### src/rtl/vco_cal_sequencer.sv
// -----------------------------------------------------------------------------
// vco_cal_sequencer
// Calibration sequencer for the two-VCO backend datapath. A start request
// holds the amplifier and VCO resets, releases them, lets the loop settle and
// then counts VCO1/VCO2 edge pulses over a fixed window. The amplifier-1 gain
// code is stepped toward the side that balances the two rates until they
// match within TOL or the code hits its end stop, and the result is then
// reported with o_ready.
//
// Ports
//   i_clk          system clock, all logic on the rising edge
//   i_resetAll     synchronous active-high reset
//   i_start        start calibration (honoured only in IDLE or DONE)
//   i_vco1_pulse   one-cycle pulse per VCO1 edge, i_clk synchronous
//   i_vco2_pulse   one-cycle pulse per VCO2 edge, i_clk synchronous
//   i_gain2_cfg    amplifier-2 gain, captured on an accepted start
//   o_busy         high while a calibration is in progress
//   o_ready        calibration complete, held until next start or reset
//   o_vco1_fast    last compare found cnt1 > cnt2 + TOL
//   o_resetb1/2    amplifier resets, active low
//   o_resetbvco1/2 VCO resets, active low
//   o_gainA1       amplifier-1 gain code (midscale 4)
//   o_gainA2       amplifier-2 gain code
// -----------------------------------------------------------------------------
module vco_cal_sequencer #(
   parameter int WIN_CYCLES    = 1024,
   parameter int SETTLE_CYCLES = 16,
   parameter int CNT_W         = 12,
   parameter int TOL           = 2
) (
   input  logic       i_clk,
   input  logic       i_resetAll,
   input  logic       i_start,
   input  logic       i_vco1_pulse,
   input  logic       i_vco2_pulse,
   input  logic [1:0] i_gain2_cfg,
   output logic       o_busy,
   output logic       o_ready,
   output logic       o_vco1_fast,
   output logic       o_resetb1,
   output logic       o_resetb2,
   output logic       o_resetbvco1,
   output logic       o_resetbvco2,
   output logic [2:0] o_gainA1,
   output logic [1:0] o_gainA2
);

   // One timer is shared by reset-hold, settle and the measurement window.
   localparam int TMR_MAX = (WIN_CYCLES > SETTLE_CYCLES) ? WIN_CYCLES : SETTLE_CYCLES;
   localparam int TMR_W   = (TMR_MAX > 1) ? $clog2(TMR_MAX + 1) : 1;

   // Reset hold ends one count later than settle: the cycle in which the
   // start is accepted does not yet drive the resets low.
   localparam logic [TMR_W-1:0] HOLD_END    = TMR_W'(SETTLE_CYCLES);
   localparam logic [TMR_W-1:0] SETTLE_LAST = TMR_W'(SETTLE_CYCLES - 1);
   localparam logic [TMR_W-1:0] WIN_LAST    = TMR_W'(WIN_CYCLES - 1);
   localparam logic [TMR_W-1:0] TMR_ONE     = TMR_W'(1);

   localparam logic signed [CNT_W:0] TOL_S     = (CNT_W + 1)'(TOL);
   localparam logic signed [CNT_W:0] NEG_TOL_S = -((CNT_W + 1)'(TOL));

   typedef enum logic [2:0] {
      S_IDLE     = 3'd0,
      S_RST_HOLD = 3'd1,
      S_SETTLE   = 3'd2,
      S_MEASURE  = 3'd3,
      S_COMPARE  = 3'd4,
      S_DONE     = 3'd5
   } state_t;

   state_t                  state_r;
   logic [TMR_W-1:0]        timer_r;
   logic [CNT_W-1:0]        cnt1_r;
   logic [CNT_W-1:0]        cnt2_r;
   logic signed [CNT_W:0]   diff_s;
   logic                    vco1_fast_s;
   logic                    vco1_slow_s;

   // Saturating pulse counter step: an all-ones count never wraps.
   function automatic logic [CNT_W-1:0] sat_inc(input logic [CNT_W-1:0] cnt,
                                                input logic             pulse);
      logic [CNT_W-1:0] res;
      if (pulse && (cnt != {CNT_W{1'b1}})) begin
         res = cnt + CNT_W'(1);
      end else begin
         res = cnt;
      end
      return res;
   endfunction

   // Rate comparison on a sign-extended difference so cnt1 < cnt2 is exact.
   always_comb begin
      diff_s      = $signed({1'b0, cnt1_r}) - $signed({1'b0, cnt2_r});
      vco1_fast_s = 1'b0;
      vco1_slow_s = 1'b0;
      if (diff_s > TOL_S) begin
         vco1_fast_s = 1'b1;
      end else if (diff_s < NEG_TOL_S) begin
         vco1_slow_s = 1'b1;
      end else begin
         vco1_fast_s = 1'b0;
         vco1_slow_s = 1'b0;
      end
   end

   // Calibration FSM with all outputs registered.
   always_ff @(posedge i_clk) begin
      if (i_resetAll) begin
         state_r      <= S_IDLE;
         timer_r      <= '0;
         cnt1_r       <= '0;
         cnt2_r       <= '0;
         o_busy       <= 1'b0;
         o_ready      <= 1'b0;
         o_vco1_fast  <= 1'b0;
         o_resetb1    <= 1'b0;
         o_resetb2    <= 1'b0;
         o_resetbvco1 <= 1'b0;
         o_resetbvco2 <= 1'b0;
         o_gainA1     <= 3'd4;
         o_gainA2     <= 2'd0;
      end else begin
         case (state_r)
            S_IDLE, S_DONE: begin
               if (i_start) begin
                  state_r     <= S_RST_HOLD;
                  timer_r     <= '0;
                  o_busy      <= 1'b1;
                  o_ready     <= 1'b0;
                  o_vco1_fast <= 1'b0;
                  o_gainA1    <= 3'd4;
                  o_gainA2    <= i_gain2_cfg;
               end
            end

            S_RST_HOLD: begin
               if (timer_r == HOLD_END) begin
                  state_r      <= S_SETTLE;
                  timer_r      <= '0;
                  o_resetb1    <= 1'b1;
                  o_resetb2    <= 1'b1;
                  o_resetbvco1 <= 1'b1;
                  o_resetbvco2 <= 1'b1;
               end else begin
                  timer_r      <= timer_r + TMR_ONE;
                  o_resetb1    <= 1'b0;
                  o_resetb2    <= 1'b0;
                  o_resetbvco1 <= 1'b0;
                  o_resetbvco2 <= 1'b0;
               end
            end

            S_SETTLE: begin
               if (timer_r == SETTLE_LAST) begin
                  state_r <= S_MEASURE;
                  timer_r <= '0;
                  cnt1_r  <= '0;
                  cnt2_r  <= '0;
               end else begin
                  timer_r <= timer_r + TMR_ONE;
               end
            end

            S_MEASURE: begin
               cnt1_r <= sat_inc(cnt1_r, i_vco1_pulse);
               cnt2_r <= sat_inc(cnt2_r, i_vco2_pulse);
               if (timer_r == WIN_LAST) begin
                  state_r <= S_COMPARE;
                  timer_r <= '0;
               end else begin
                  timer_r <= timer_r + TMR_ONE;
               end
            end

            S_COMPARE: begin
               timer_r <= '0;
               if (vco1_fast_s) begin
                  o_vco1_fast <= 1'b1;
                  if (o_gainA1 != 3'd0) begin
                     o_gainA1 <= o_gainA1 - 3'd1;
                     state_r  <= S_SETTLE;
                  end else begin
                     state_r  <= S_DONE;
                     o_busy   <= 1'b0;
                     o_ready  <= 1'b1;
                  end
               end else if (vco1_slow_s) begin
                  o_vco1_fast <= 1'b0;
                  if (o_gainA1 != 3'd7) begin
                     o_gainA1 <= o_gainA1 + 3'd1;
                     state_r  <= S_SETTLE;
                  end else begin
                     state_r  <= S_DONE;
                     o_busy   <= 1'b0;
                     o_ready  <= 1'b1;
                  end
               end else begin
                  o_vco1_fast <= 1'b0;
                  state_r     <= S_DONE;
                  o_busy      <= 1'b0;
                  o_ready     <= 1'b1;
               end
            end

            default: begin
               state_r <= S_IDLE;
               timer_r <= '0;
               o_busy  <= 1'b0;
               o_ready <= 1'b0;
            end
         endcase
      end
   end

endmodule

### config.mk
export PLATFORM = asap7
export DESIGN_NAME = vco_cal_sequencer
export DESIGN_NICKNAME = d
export VERILOG_FILES = /design/src/rtl/vco_cal_sequencer.sv
export SDC_FILE = /design/constraint.sdc
export NUM_CORES = 1
export LEC_CHECK = 0
export BUFFER_PORTS_ARGS = -buffer_cell BUFx2_ASAP7_75t_R
export CAP_MARGIN = 20
export CORE_ASPECT_RATIO = 0.6
export CORE_MARGIN = 2
export CORE_UTILIZATION = 45
export CORNER = WC
export CTS_BUF_LIST = BUFx2_ASAP7_75t_R BUFx4_ASAP7_75t_R BUFx8_ASAP7_75t_R
export CTS_CLUSTER_DIAMETER = 15
export CTS_CLUSTER_SIZE = 30
export DETAILED_ROUTE_END_ITERATION = 16
export PLACE_DENSITY_LB_ADDON = 0.12
export SETUP_SLACK_MARGIN = 30.0
export SLEW_MARGIN = 15
export SYNTH_ARGS = -nofsm -noshare
export SYNTH_HDL_FRONTEND = slang
export SYNTH_SLANG_ARGS = --single-unit
export TNS_END_PERCENT = 1
### constraint.sdc
# times in ps, capacitances in fF
create_clock -name i_clk -period 760 [get_ports i_clk]
set_input_delay 152 -clock i_clk [delete_from_list [all_inputs] [get_ports i_clk]]
set_output_delay 152 -clock i_clk [all_outputs]
set_load 2 [all_outputs]
# Yosys cells after proc, flatten, opt, wreduce, memory -nomap -nowiden
# Index checks and enable logic that the tools add are counted.
[word_totals] reg_bits=47 word_cells=99
[op_classes] n_addsub=6 order_cmp=2 eq_ne=22 mux=43 bitwise_logic=1 n_reduce_logical=15
[op_table] cell="$pmux 12 s2" n=2
[op_table] cell="$mux 11" n=4
[op_table] cell="$pmux 11 s4" n=1
[op_table] cell="$mux 3" n=13
[op_table] cell="$mux 12" n=3
[op_table] cell="$add 12x1->12 const B" n=2
[op_table] cell="$ne 12x12->1 const B" n=2
[op_table] cell="$mux 1" n=15
[op_table] cell="$ne 3x3->1 const B" n=5
[op_table] cell="$pmux 3 s5" n=1
[op_table] cell="$gt 13x3->1 const B" n=1
[op_table] cell="$lt 13x2->1 const B" n=1
[op_table] cell="$sub 12x12->13" n=1
[op_table] cell="$ne 2x2->1 const B" n=6
[op_table] cell="$add 11x1->11 const B" n=1
[op_table] cell="$eq 11x10->1 const B" n=1
[op_table] cell="$eq 11x4->1 const B" n=1
[op_table] cell="$eq 11x5->1 const B" n=1
[op_table] cell="$reduce_and 4->1" n=2
[op_table] cell="$eq 3x2->1 const B" n=2
[op_table] cell="$eq 3x3->1 const B" n=2
[op_table] cell="$pmux 1 s3" n=2
[op_table] cell="$pmux 3 s2" n=1
[op_table] cell="$reduce_and 3->1" n=2
[op_table] cell="other kinds (14)" n=17

# Logic depth before layout (Yosys ltp)
# Gate-level depths: netlist of the first run.
[depth] ltp_word=7 ltp_mapped=14

# Worst setup path before layout of the first run
# Ideal clock, no wire load.
[synth_timing] path_kind="register to register" from="register cnt2_r[0]" to="register o_gainA1[0]" setup_ps=27.6 arrival_time_ps=679.8 setup_slack_ps=52.7 stages_incl_launch_ff=15 synth_period_minus_slack_ps=707.3 path_cell_list="DFFHQNx1 INVx1 NAND2x1 FAx1 NOR2x1 MAJx2 OA211x2 AOI21x1 XOR2x2 AND5x1 AO31x2 AND2x2 AO21x1 OA211x2 BUFx2"
[synth_via] elab_chain_cells=6
[synth_rtl] element="from (decl)" line_no="74" source="logic [CNT_W-1:0] cnt2_r;"
[synth_rtl] element="from (signal assigned)" line_no="166" source="cnt2_r <= sat_inc(cnt2_r, i_vco2_pulse);"
[synth_rtl] element="$sub 12x12->13 *" line_no="93" source="diff_s = $signed({1'b0, cnt1_r}) - $signed({1'b0, cnt2_r});"
[synth_rtl] element="$lt 13x2->1" line_no="98" source="end else if (diff_s < NEG_TOL_S) begin"
[synth_rtl] element="$mux 1" line_no="98"
[synth_rtl] element="$mux 1" line_no="96" source="if (diff_s > TOL_S) begin"
[synth_rtl] element="$ne 3x3->1 (no source line)"
[synth_rtl] element="$reduce_and 5->1 (no source line)"
[synth_rtl] element="to (signal assigned)" line_no="180" source="o_gainA1 <= o_gainA1 - 3'd1;"
[synth_rtl] element="to (signal assigned)" line_no="190" source="o_gainA1 <= o_gainA1 + 3'd1;"
[synth_rtl] element="to (decl)" line_no="44" source="output logic [2:0] o_gainA1,"
# Mark *: on every way between the ends. The rest lies on a longest branch, timed or not.
# A chain may end at the register's enable or synchronous reset.

# Worst setup path after layout of the first run
[layout_timing] from="register cnt1_r[1]" to="register o_gainA1[1]"
[layout_via] elab_chain_cells=6
[layout_rtl] element="from (decl)" line_no="73" source="logic [CNT_W-1:0] cnt1_r;"
[layout_rtl] element="from (signal assigned)" line_no="165" source="cnt1_r <= sat_inc(cnt1_r, i_vco1_pulse);"
[layout_rtl] element="$sub 12x12->13 *" line_no="93"
[layout_rtl] element="$lt 13x2->1" line_no="98"
[layout_rtl] element="$mux 1" line_no="98"
[layout_rtl] element="$mux 1" line_no="96"
[layout_rtl] element="$ne 3x3->1 (no source line)"
[layout_rtl] element="$reduce_and 5->1 (no source line)"
# Marked as above.

==> flow_summary.json, run 1 <==
{
  "multi_input_area_um2": 34.5,
  "cp-end-kind": "register",
  "clock.fmax_ghz": 1.42,
  "grt_pass1_wl_um": 1710,
  "max-vdd-ir-drop_v": 0.000926,
  "synthTopCellsByCount": "50 x INVx1, 47 x DFFHQNx1, 41 x OR3x1",
  "grtUsageTotal_pct": 5.92,
  "min_from": "o_resetbvco2$_SDFFE_PP0P_",
  "regArea_um2": 13.7,
  "synth-main-ff-cell": "DFFHQNx1",
  "yosysSeqAreaShare_pct": 26.2,
  "post-place-cells": 506,
  "async_flop_share_pct": 0,
  "worstMarginPinSlew_ps": 180,
  "timing.max_cap.violations": 0,
  "whs_path_depth": 1,
  "portBuffers": 18,
  "synth_comb_area_leader": "simple AND/OR/NAND/NOR gates",
  "yosysTopAreaCellShare_pct": 26.2,
  "crit_fanout": 6,
  "finalCritPeriodShare_pct": 92.7,
  "num_antenna_cells": 0,
  "slew_viol_final": 0,
  "r2r-start": "cnt1_r[1]$_SDFFE_PP0P_",
  "start_util_pct": 46.6,
  "grt_pass1_vias": 3332,
  "required_ps": 846,
  "syn_nets": 454,
  "synth_area_leaders": "DFFHQNx1 26%, AOI21x1 6.9%, OR3x1 6.8%",
  "hold_end": "o_resetbvco2$_SDFFE_PP0P_",
  "synth_xor_area_share_pct": 7.04,
  "area_growth_pct": 4.56,
  "core_area_um2": 112,
  "cts.clk_slew.worst_paths_ps": 45,
  "startpoint": "cnt1_r[1]$_SDFFE_PP0P_",
  "htreeDepth": 2,
  "r2r_cells": 12,
  "cts-root-buf": "BUFx4",
  "ys_seq_elements": 47,
  "fill_cells": 596,
  "slew_headroom_pct": 43.8,
  "cts_num_sinks": 47,
  "drt_iter0_markers": 69,
  "finalSetupTns_ps": 0,
  "cts-buffers-inserted": 5,
  "yosysTopAreaCell": "DFFHQNx1",
  "via_per_inst": 7.60,
  "die-area_um2": 222,
  "cp_num_buf_inv": 1,
  "yosysWarnings": 1,
  "place_hpwl_um": 854,
  "clockBufferDepth": 2,
  "cp.arrival_ps": 790,
  "grt_start_max_net_pins": 17,
  "status": "finished, final reports clean",
  "drc_errors": 0,
  "reg2reg_slack_ps": 56,
  "leakagePower_nw": 771,
  "final.min_clock_period_ps": 704,
  "synth_compound_area_share_pct": 27.0,
  "rr_endpoint": "o_gainA1[1]$_SDFFE_PP0P_",
  "vias": 3905,
  "powerDensity_nw_per_um2": 3020,
  "insertion_delay_ps": 87,
  "nNetsFinal": 461,
  "synth_most_common_cell": "INVx1",
  "setup-violations-final": 0,
  "avgRoutedWirePerCell_um": 2.13,
  "drive_gt1_share_pct": 28.6,
  "totalWireLength_um": 1100,
  "synthAdderAreaFrac_pct": 0.890,
  "crit_slowest_cell": "DFFHQNx1",
  "path_depth": 12,
  "synth.distinct_cells": 41,
  "yosys.area_share.simple_pct": 30.9,
  "skew_ps": 6.51,
  "ant_nets": 0,
  "die_h_um": 12.4,
  "min_path_type": "register to register",
  "crit_family": "simple AND/OR/NAND/NOR gates",
  "hold_violations": 0,
  "die_w_um": 17.9,
  "syn_area_per_cell_um2": 0.117,
  "rsz0062_at_grt": "false",
  "first_pass_iters": 3,
  "pin_count": 19,
  "layout.cells.non_filler": 514,
  "gp_congestion": 0.554,
  "start_kind": "register",
  "syn_area_um2": 52.4,
  "cpPeakStageDelay_ps": 117,
  "overflow": 0,
  "num_rows": 30,
  "cp_cell_sequence": "INVx2 > FAx1 > NOR2x1 > MAJx2 > OA211x2 > AOI21x1 > XOR2x2 > AND5x1 > AO31x2 > XNOR2x2 > AND4x1 > OR3x1",
  "path_class": "register to register",
  "syn_inst": 446,
  "cts_tree": "done"
}
-- worst register-to-register path: cells and delay by family (launching register included) --
family	cells	stage delay, ps
AOI/OAI and AO/OA	3	138
DFF	1	117
xor gates and xnor gates	2	101
and+or+nand+nor	4	194
adders and majority gates	2	120
buffers and inverters	1	34
-- cells by family after synthesis --
family          Yosys count
compound gates          122
xor+xnor                 23
simple gates            175
flops                    47
fa+ha+maj                 3
buf+inv                  76
-- metal layers --
layer	vias to the layer above	global-route usage (%)	routed length [um]
M1	1555	-	-
M2	2160	17.2	574
M3	177	9.30	416
M4	13	1.51	89
M5	0	0.763	15
M6	0	0	0
M7	-	0	0
-- placed cells by master (no fill, tap or decap), types with 5 or more instances in the layout --
cell,instances
BUFx4,5
AND3x1,17
AO22x1,6
AND2x2,18
AND4x1,9
AOI21x1,31
XNOR2x2,17
INVx1,50
OR2x2,16
AO21x1,32
NOR2x1,17
BUFx2,25
DFFHQNx1,46
NAND2x1,35
OA21x2,20
OA211x2,8
OR3x1,41
OAI21x1,7
OR4x1,10
XOR2x2,6
-- timing repair --
action                     CTS  global route
hold buffers                 0             0
resized for setup            0             1
setup endpoints to repair    0             2
setup buffers                0             0
-- stage by stage --
stage	utilization [%]	hold slack, ps	instance area, um^2	setup slack, ps	total power [mW]
floorplan	-	83.0	52.4	52.7	0.126
global placement	48.0	86.9	54.0	72.9	0.135
detailed placement	48.0	87.2	54.0	58.2	0.135
CTS	48.7	88.2	54.8	48.7	0.166
global route	48.7	92.9	54.8	30.2	0.172
finish	48.7	87.9	54.8	55.7	0.166
-- area by class of cell --
| type | count | share of cell area (%) |
|---|---|---|
| Sequential cell | 47 | 25.0 |
| Multi-Input combinational cell | 323 | 62.9 |
| Clock inverter | 3 | 0.532 |
| Clock buffer | 5 | 0.931 |
| Timing Repair Buffer | 25 | 3.33 |
| Tap cell | 60 | 3.19 |
| Inverter | 51 | 4.10 |
-- worst max path at each step --
| stage | slack (ps) | endpoint |
|---|---|---|
| floorplan | 53 | o_gainA1[0]$_SDFFE_PP0P_ |
| finish | 56 | o_gainA1[1]$_SDFFE_PP0P_ |
| global route | 30 | o_gainA1[1]$_SDFFE_PP0P_ |
| detailed placement | 58 | o_gainA1[1]$_SDFFE_PP0P_ |
| global placement | 73 | o_gainA1[1]$_SDFFE_PP0P_ |
| CTS | 49 | o_gainA1[1]$_SDFFE_PP0P_ |
-- power by group --
group | internal (mW) | switching [mW]
registers | 0.0652 | 0.00519
logic | 0.0249 | 0.0367
clock network | 0.0113 | 0.0216
-- flip-flops by register name, summed over array words and instances, names as in the netlist --
| name | flops |
|---|---|
| o_busy | 1 |
| state_r | 3 |
| timer_r | 11 |
| cnt1_r | 12 |
| cnt2_r | 12 |
| o_vco1_fast | 1 |
| o_resetbvco2 | 1 |
| o_gainA1 | 3 |
| o_gainA2 | 2 |
| o_ready | 1 |
Note: power is estimated with default switching activity, not from simulation.
==> inputs of run 2 (changes only) <==
--- a/config.mk
+++ b/config.mk
@@ -7,9 +7,9 @@
 export LEC_CHECK = 0
 export BUFFER_PORTS_ARGS = -buffer_cell BUFx2_ASAP7_75t_R
 export CAP_MARGIN = 20
-export CORE_ASPECT_RATIO = 0.6
-export CORE_MARGIN = 2
-export CORE_UTILIZATION = 45
+export CORE_ASPECT_RATIO = 0.9
+export CORE_MARGIN = 0.5
+export CORE_UTILIZATION = 60
 export CORNER = WC
 export CTS_BUF_LIST = BUFx2_ASAP7_75t_R BUFx4_ASAP7_75t_R BUFx8_ASAP7_75t_R
 export CTS_CLUSTER_DIAMETER = 15
==> flow_summary.json, run 2 (synthesized netlist as in run 1, its figures left out) <==
{
  "hold_violations": 0,
  "p_clk_share_pct": 16.9,
  "hold_end": "o_resetbvco2$_SDFFE_PP0P_",
  "insertion_delay_ps": 87,
  "overflow": 0,
  "first_pass_iters": 4,
  "final_util_pct": 64.7,
  "finalCritPeriodShare_pct": 92.0,
  "cts.clk_slew.worst_paths_ps": 71,
  "routed-wl-m3_um": 430,
  "cts-buffers-inserted": 5,
  "pin_count": 19,
  "skew_ps": 9.86,
  "timing.max_cap.violations": 0,
  "drc_errors": 0,
  "grt_pass1_vias": 3386,
  "setup-violations-final": 0,
  "layout.cells.non_filler": 517,
  "startpoint": "cnt2_r[1]$_SDFFE_PP0P_",
  "rr_endpoint": "cnt2_r[5]$_SDFFE_PP0P_",
  "place_hpwl_um": 689,
  "clock.fmax_ghz": 1.43,
  "cp_common_cell": "OR3x1",
  "crit_slowest_cell": "DFFHQNx1",
  "avgRoutedWirePerCell_um": 1.77,
  "ant_nets": 0,
  "cp-end-kind": "register",
  "required_ps": 844,
  "r2r-start": "cnt2_r[1]$_SDFFE_PP0P_",
  "path_class": "register to register",
  "start_util_pct": 62.1,
  "vias": 3822,
  "die-area_um2": 107,
  "drive_gt1_share_pct": 28.3,
  "num_antenna_cells": 0,
  "grtUsageTotal_pct": 10.5,
  "cpPeakStageDelay_ps": 138,
  "post-place-cells": 509,
  "slew_viol_final": 0,
  "final_cell_mix": "50 x INVx1, 47 x DFFHQNx1, 41 x OR3x1",
  "seqPwrFrac_pct": 44.6,
  "cts_hold_buffers": 0,
  "leakagePower_nw": 763,
  "portBuffers": 18,
  "finalSetupTns_ps": 0,
  "m3_usage_pct": 20.0,
  "p_comb_share_pct": 38.5,
  "wl_m2_um": 402,
  "slew_headroom_pct": 18.8,
  "cts_setup_buffers": 0,
  "area_growth_pct": 4.20,
  "whs_path_depth": 1,
  "max-vdd-ir-drop_v": 0.00197,
  "totalWireLength_um": 913,
  "wl_m4_um": 68,
  "cp_num_buf_inv": 0,
  "p_sw_mw": 0.0597,
  "largestRegisters": "cnt1_r (12), cnt2_r (12), timer_r (11)",
  "fill_cells": 486,
  "cp.arrival_ps": 784,
  "drt_iter0_markers": 100,
  "worstMarginPinSlew_ps": 260,
  "min_from": "o_resetbvco2$_SDFFE_PP0P_",
  "start_kind": "register",
  "powerDensity_nw_per_um2": 2890,
  "busiest_layer": "M2",
  "final.min_clock_period_ps": 699,
  "finalPower_mw": 0.158,
  "num_rows": 32,
  "cts-root-buf": "BUFx2",
  "internal-power_mw": 0.0976,
  "status": "finished, final reports clean",
  "min_path_type": "register to register",
  "core_area_um2": 84.4,
  "die_h_um": 9.87,
  "post_cts_resized": 0,
  "nNetsFinal": 460,
  "clockBufferDepth": 2,
  "mostFrequentLayoutCell": "INVx1",
  "crit_family": "simple AND/OR/NAND/NOR gates",
  "grt_start_max_net_pins": 17,
  "rsz0062_at_grt": "false",
  "grt_util_m4_pct": 1.84,
  "sw_frac_of_total_pct": 37.8,
  "htreeDepth": 2,
  "crit_fanout": 15,
  "gp_congestion": 0.537,
  "m2_usage_pct": 27.4,
  "cp_cell_sequence": "OR3x1 > OR5x1 > OR3x1 > OR2x2 > OR3x1 > AO21x1 > AND2x4 > NAND2x1 > OR4x1 > AOI21x1",
  "reg2reg_slack_ps": 61,
  "die_w_um": 10.9,
  "cts_tree": "done",
  "grt_pass1_wl_um": 1510,
  "via_per_inst": 7.39,
  "r2r_cells": 10,
  "cts_num_sinks": 47
}
run 2: cell count changes in the layout (fill, tap and decap cells not counted), sizes merged:
| cell | change |
|---|---|
| INV | -1 |
run 2: power by group through the flow:
stage | logic (mW) | clock network, mW | registers (mW)
6_report | 0.0608 | 0.0267 | 0.0705
5_1_grt | 0.0642 | 0.0285 | 0.0710
4_1_cts | 0.0609 | 0.0272 | 0.0705
3_5_place_dp | 0.0608 | 0 | 0.0730
3_3_place_gp | 0.0604 | 0 | 0.0730
2_1_floorplan | 0.0548 | 0 | 0.0712
run 2: final cells by class:
cell class	instances	area (um^2)	area share, %
Tap cell	64	1.87	3.42
Clock inverter	2	0.146	0.267
Timing Repair Buffer	24	1.75	3.20
Clock buffer	6	0.437	0.801
Inverter	51	2.25	4.11
Multi-Input combinational cell	323	34.5	63.1
Sequential cell	47	13.7	25.1
run 2: how the worst max path moves through the flow:
stage | end | slack [ps] | cells after the start
2_1_floorplan | o_gainA1[0]$_SDFFE_PP0P_ | 53 | 14
3_3_place_gp | o_gainA1[1]$_SDFFE_PP0P_ | 81 | 11
4_1_cts | o_gainA1[1]$_SDFFE_PP0P_ | 61 | 11
5_1_grt | o_gainA1[1]$_SDFFE_PP0P_ | 37 | 11
3_5_place_dp | o_gainA1[1]$_SDFFE_PP0P_ | 71 | 11
6_report | cnt2_r[5]$_SDFFE_PP0P_ | 61 | 10
run 2: metrics by stage:
| step | setup WS [ps] | instance area (um^2) | hold WS, ps |
|---|---|---|---|
| 2_1_floorplan | 52.7 | 52.4 | 83.0 |
| 3_3_place_gp | 80.6 | 54.0 | 86.5 |
| 3_5_place_dp | 70.8 | 54.0 | 86.6 |
| 4_1_cts | 60.6 | 54.6 | 86.5 |
| 5_1_grt | 37.2 | 54.6 | 88.4 |
| 6_report | 60.7 | 54.6 | 85.6 |
run 2: per-layer routing:
| metal | vias up | part of all wire [%] |
|---|---|---|
| M7 | - | 0 |
| M6 | 0 | 0 |
| M5 | 0 | 1.2 |
| M4 | 20 | 7.4 |
| M3 | 169 | 47 |
| M2 | 2080 | 44 |
| M1 | 1553 | - |
run 2: worst register-to-register path: stages, from the launching register on:
cell and delay [ps]:
DFFHQNx1 138, OR3x1 83, OR5x1 106, OR3x1 65, OR2x2 51, OR3x1 47
AO21x1 34, AND2x4 45, NAND2x1 64, OR4x1 51, AOI21x1 15
==> inputs of run 3 (changes only) <==
--- a/config.mk
+++ b/config.mk
@@ -15,10 +15,9 @@
 export CTS_CLUSTER_DIAMETER = 15
 export CTS_CLUSTER_SIZE = 30
 export DETAILED_ROUTE_END_ITERATION = 16
-export PLACE_DENSITY_LB_ADDON = 0.12
+export PLACE_DENSITY = 0.83
 export SETUP_SLACK_MARGIN = 30.0
 export SLEW_MARGIN = 15
 export SYNTH_ARGS = -nofsm -noshare
 export SYNTH_HDL_FRONTEND = slang
 export SYNTH_SLANG_ARGS = --single-unit
-export TNS_END_PERCENT = 1
==> flow_summary.json, run 3 (synthesized netlist as in run 1, its figures left out) <==
{
  "setup-violations-final": 0,
  "core_area_um2": 84.4,
  "path_class": "register to register",
  "largestRegisters": "cnt1_r (12), cnt2_r (12), timer_r (11)",
  "dpl_cell_area_um2": 54.0,
  "nNetsFinal": 463,
  "cts-buffers-inserted": 5,
  "leakagePower_nw": 769,
  "drive_gt1_share_pct": 28.7,
  "worstMarginPinSlew_ps": 185,
  "cp-end-kind": "register",
  "grtUsageTotal_pct": 10.7,
  "grt_start_max_net_pins": 21,
  "skew_ps": 9.79,
  "final_cell_mix": "50 x INVx1, 47 x DFFHQNx1, 41 x OR3x1",
  "pin_count": 19,
  "finalSetupTns_ps": 0,
  "r2r-start": "cnt2_r[1]$_SDFFE_PP0P_",
  "rr_endpoint": "o_gainA1[1]$_SDFFE_PP0P_",
  "slew_viol_final": 0,
  "post-place-cells": 509,
  "cts-root-buf": "BUFx2",
  "layout.cells.non_filler": 520,
  "gp_congestion": 0.556,
  "start_kind": "register",
  "timing.max_cap.violations": 0,
  "clockBufferDepth": 2,
  "place_hpwl_um": 701,
  "hold_violations": 0,
  "cp.arrival_ps": 773,
  "portBuffers": 18,
  "grt_pass1_vias": 3534,
  "overflow": 0,
  "first_pass_iters": 3,
  "cts_tree": "done",
  "avgRoutedWirePerCell_um": 1.81,
  "min_from": "o_resetbvco2$_SDFFE_PP0P_",
  "cts.clk_slew.worst_paths_ps": 71,
  "rsz0062_at_grt": "false",
  "area_growth_pct": 4.65,
  "fin_area_um2": 54.8,
  "crit_fanout": 8,
  "die-area_um2": 107,
  "hold_end": "o_resetbvco2$_SDFFE_PP0P_",
  "ant_nets": 0,
  "final_util_pct": 64.9,
  "post_cts_resized": 0,
  "finalPower_mw": 0.159,
  "grt_pass1_wl_um": 1540,
  "start_util_pct": 62.1,
  "htreeDepth": 2,
  "powerDensity_nw_per_um2": 2890,
  "clock.fmax_ghz": 1.42,
  "p_clk_share_pct": 17.1,
  "internal-power_mw": 0.0972,
  "die_h_um": 9.87,
  "cts_num_sinks": 47,
  "p_sw_mw": 0.0608,
  "vias": 3929,
  "die_w_um": 10.9,
  "r2r_cells": 11,
  "sw_frac_of_total_pct": 38.3,
  "required_ps": 829,
  "totalWireLength_um": 941,
  "seqPwrFrac_pct": 44.4,
  "status": "finished, final reports clean",
  "insertion_delay_ps": 90,
  "reg2reg_slack_ps": 56,
  "p_comb_share_pct": 38.4,
  "whs_path_depth": 1,
  "drc_errors": 0,
  "slew_headroom_pct": 42.3,
  "cts_hold_buffers": 0,
  "min_path_type": "register to register",
  "mostFrequentLayoutCell": "INVx1",
  "via_per_inst": 7.56,
  "final.min_clock_period_ps": 704,
  "cts_setup_buffers": 0,
  "num_rows": 32,
  "drt_iter0_markers": 71,
  "finalCritPeriodShare_pct": 92.6,
  "max-vdd-ir-drop_v": 0.00199,
  "num_antenna_cells": 0
}
[run 3: cell types whose count changed in the layout (fill, tap and decap cells not counted), sizes merged]
cell,delta
BUF,+2
INV,+1
[run 3: how the worst max path moves through the flow]
stage,startpoint,to,slack [ps],depth (start not counted)
floorplan,cnt2_r[0]$_SDFFE_PP0P_,o_gainA1[0]$_SDFFE_PP0P_,53,14
global placement,cnt2_r[1]$_SDFFE_PP0P_,o_gainA1[1]$_SDFFE_PP0P_,79,11
detailed placement,cnt2_r[1]$_SDFFE_PP0P_,o_gainA1[1]$_SDFFE_PP0P_,65,11
CTS,cnt2_r[1]$_SDFFE_PP0P_,o_gainA1[1]$_SDFFE_PP0P_,51,11
global route,cnt2_r[0]$_SDFFE_PP0P_,o_gainA1[1]$_SDFFE_PP0P_,32,13
finish,cnt2_r[1]$_SDFFE_PP0P_,o_gainA1[1]$_SDFFE_PP0P_,56,11
[run 3: power by group through the flow]
stage	logic [mW]	registers, mW	clock network [mW]
3_3_place_gp	0.0600	0.0730	0
3_5_place_dp	0.0606	0.0730	0
6_report	0.0610	0.0705	0.0272
2_1_floorplan	0.0548	0.0712	0
4_1_cts	0.0607	0.0705	0.0277
5_1_grt	0.0639	0.0709	0.0287
[run 3: layer usage]
layer	routed length, um	global-route usage, %	up-vias
M7	0	0	-
M6	0	0	0
M5	15	2.81	0
M4	81	1.95	19
M3	481	22.1	212
M2	363	25.2	2139
M1	-	-	1559
[run 3: worst max-delay path: stages (launching register included)]
cell,delay [ps]
DFFHQNx1,139
FAx1,85
NOR2x1,35
MAJx2,51
OA211x2,52
AOI21x1,28
XOR2x2,39
AND5x1,84
AO31x2,54
XNOR2x2,43
AND4x1,47
OR3x1,27
[run 3: layout make-up]
cell class                      instances  area (um^2)
Clock buffer                            5        0.365
Clock inverter                          3        0.233
Fill cell                             474         29.6
Inverter                               51         2.25
Multi-Input combinational cell        323         34.5
Sequential cell                        47         13.7
Tap cell                               64         1.87
Timing Repair Buffer                   27         1.97
[run 3: through the flow]
stage	hold slack, ps	setup slack, ps
after detailed placement	86.1	64.8
final	85.9	56.0
after floorplan	83.0	52.7
after global routing	90.0	31.9
after global placement	87.1	79.1
after CTS	86.7	50.7
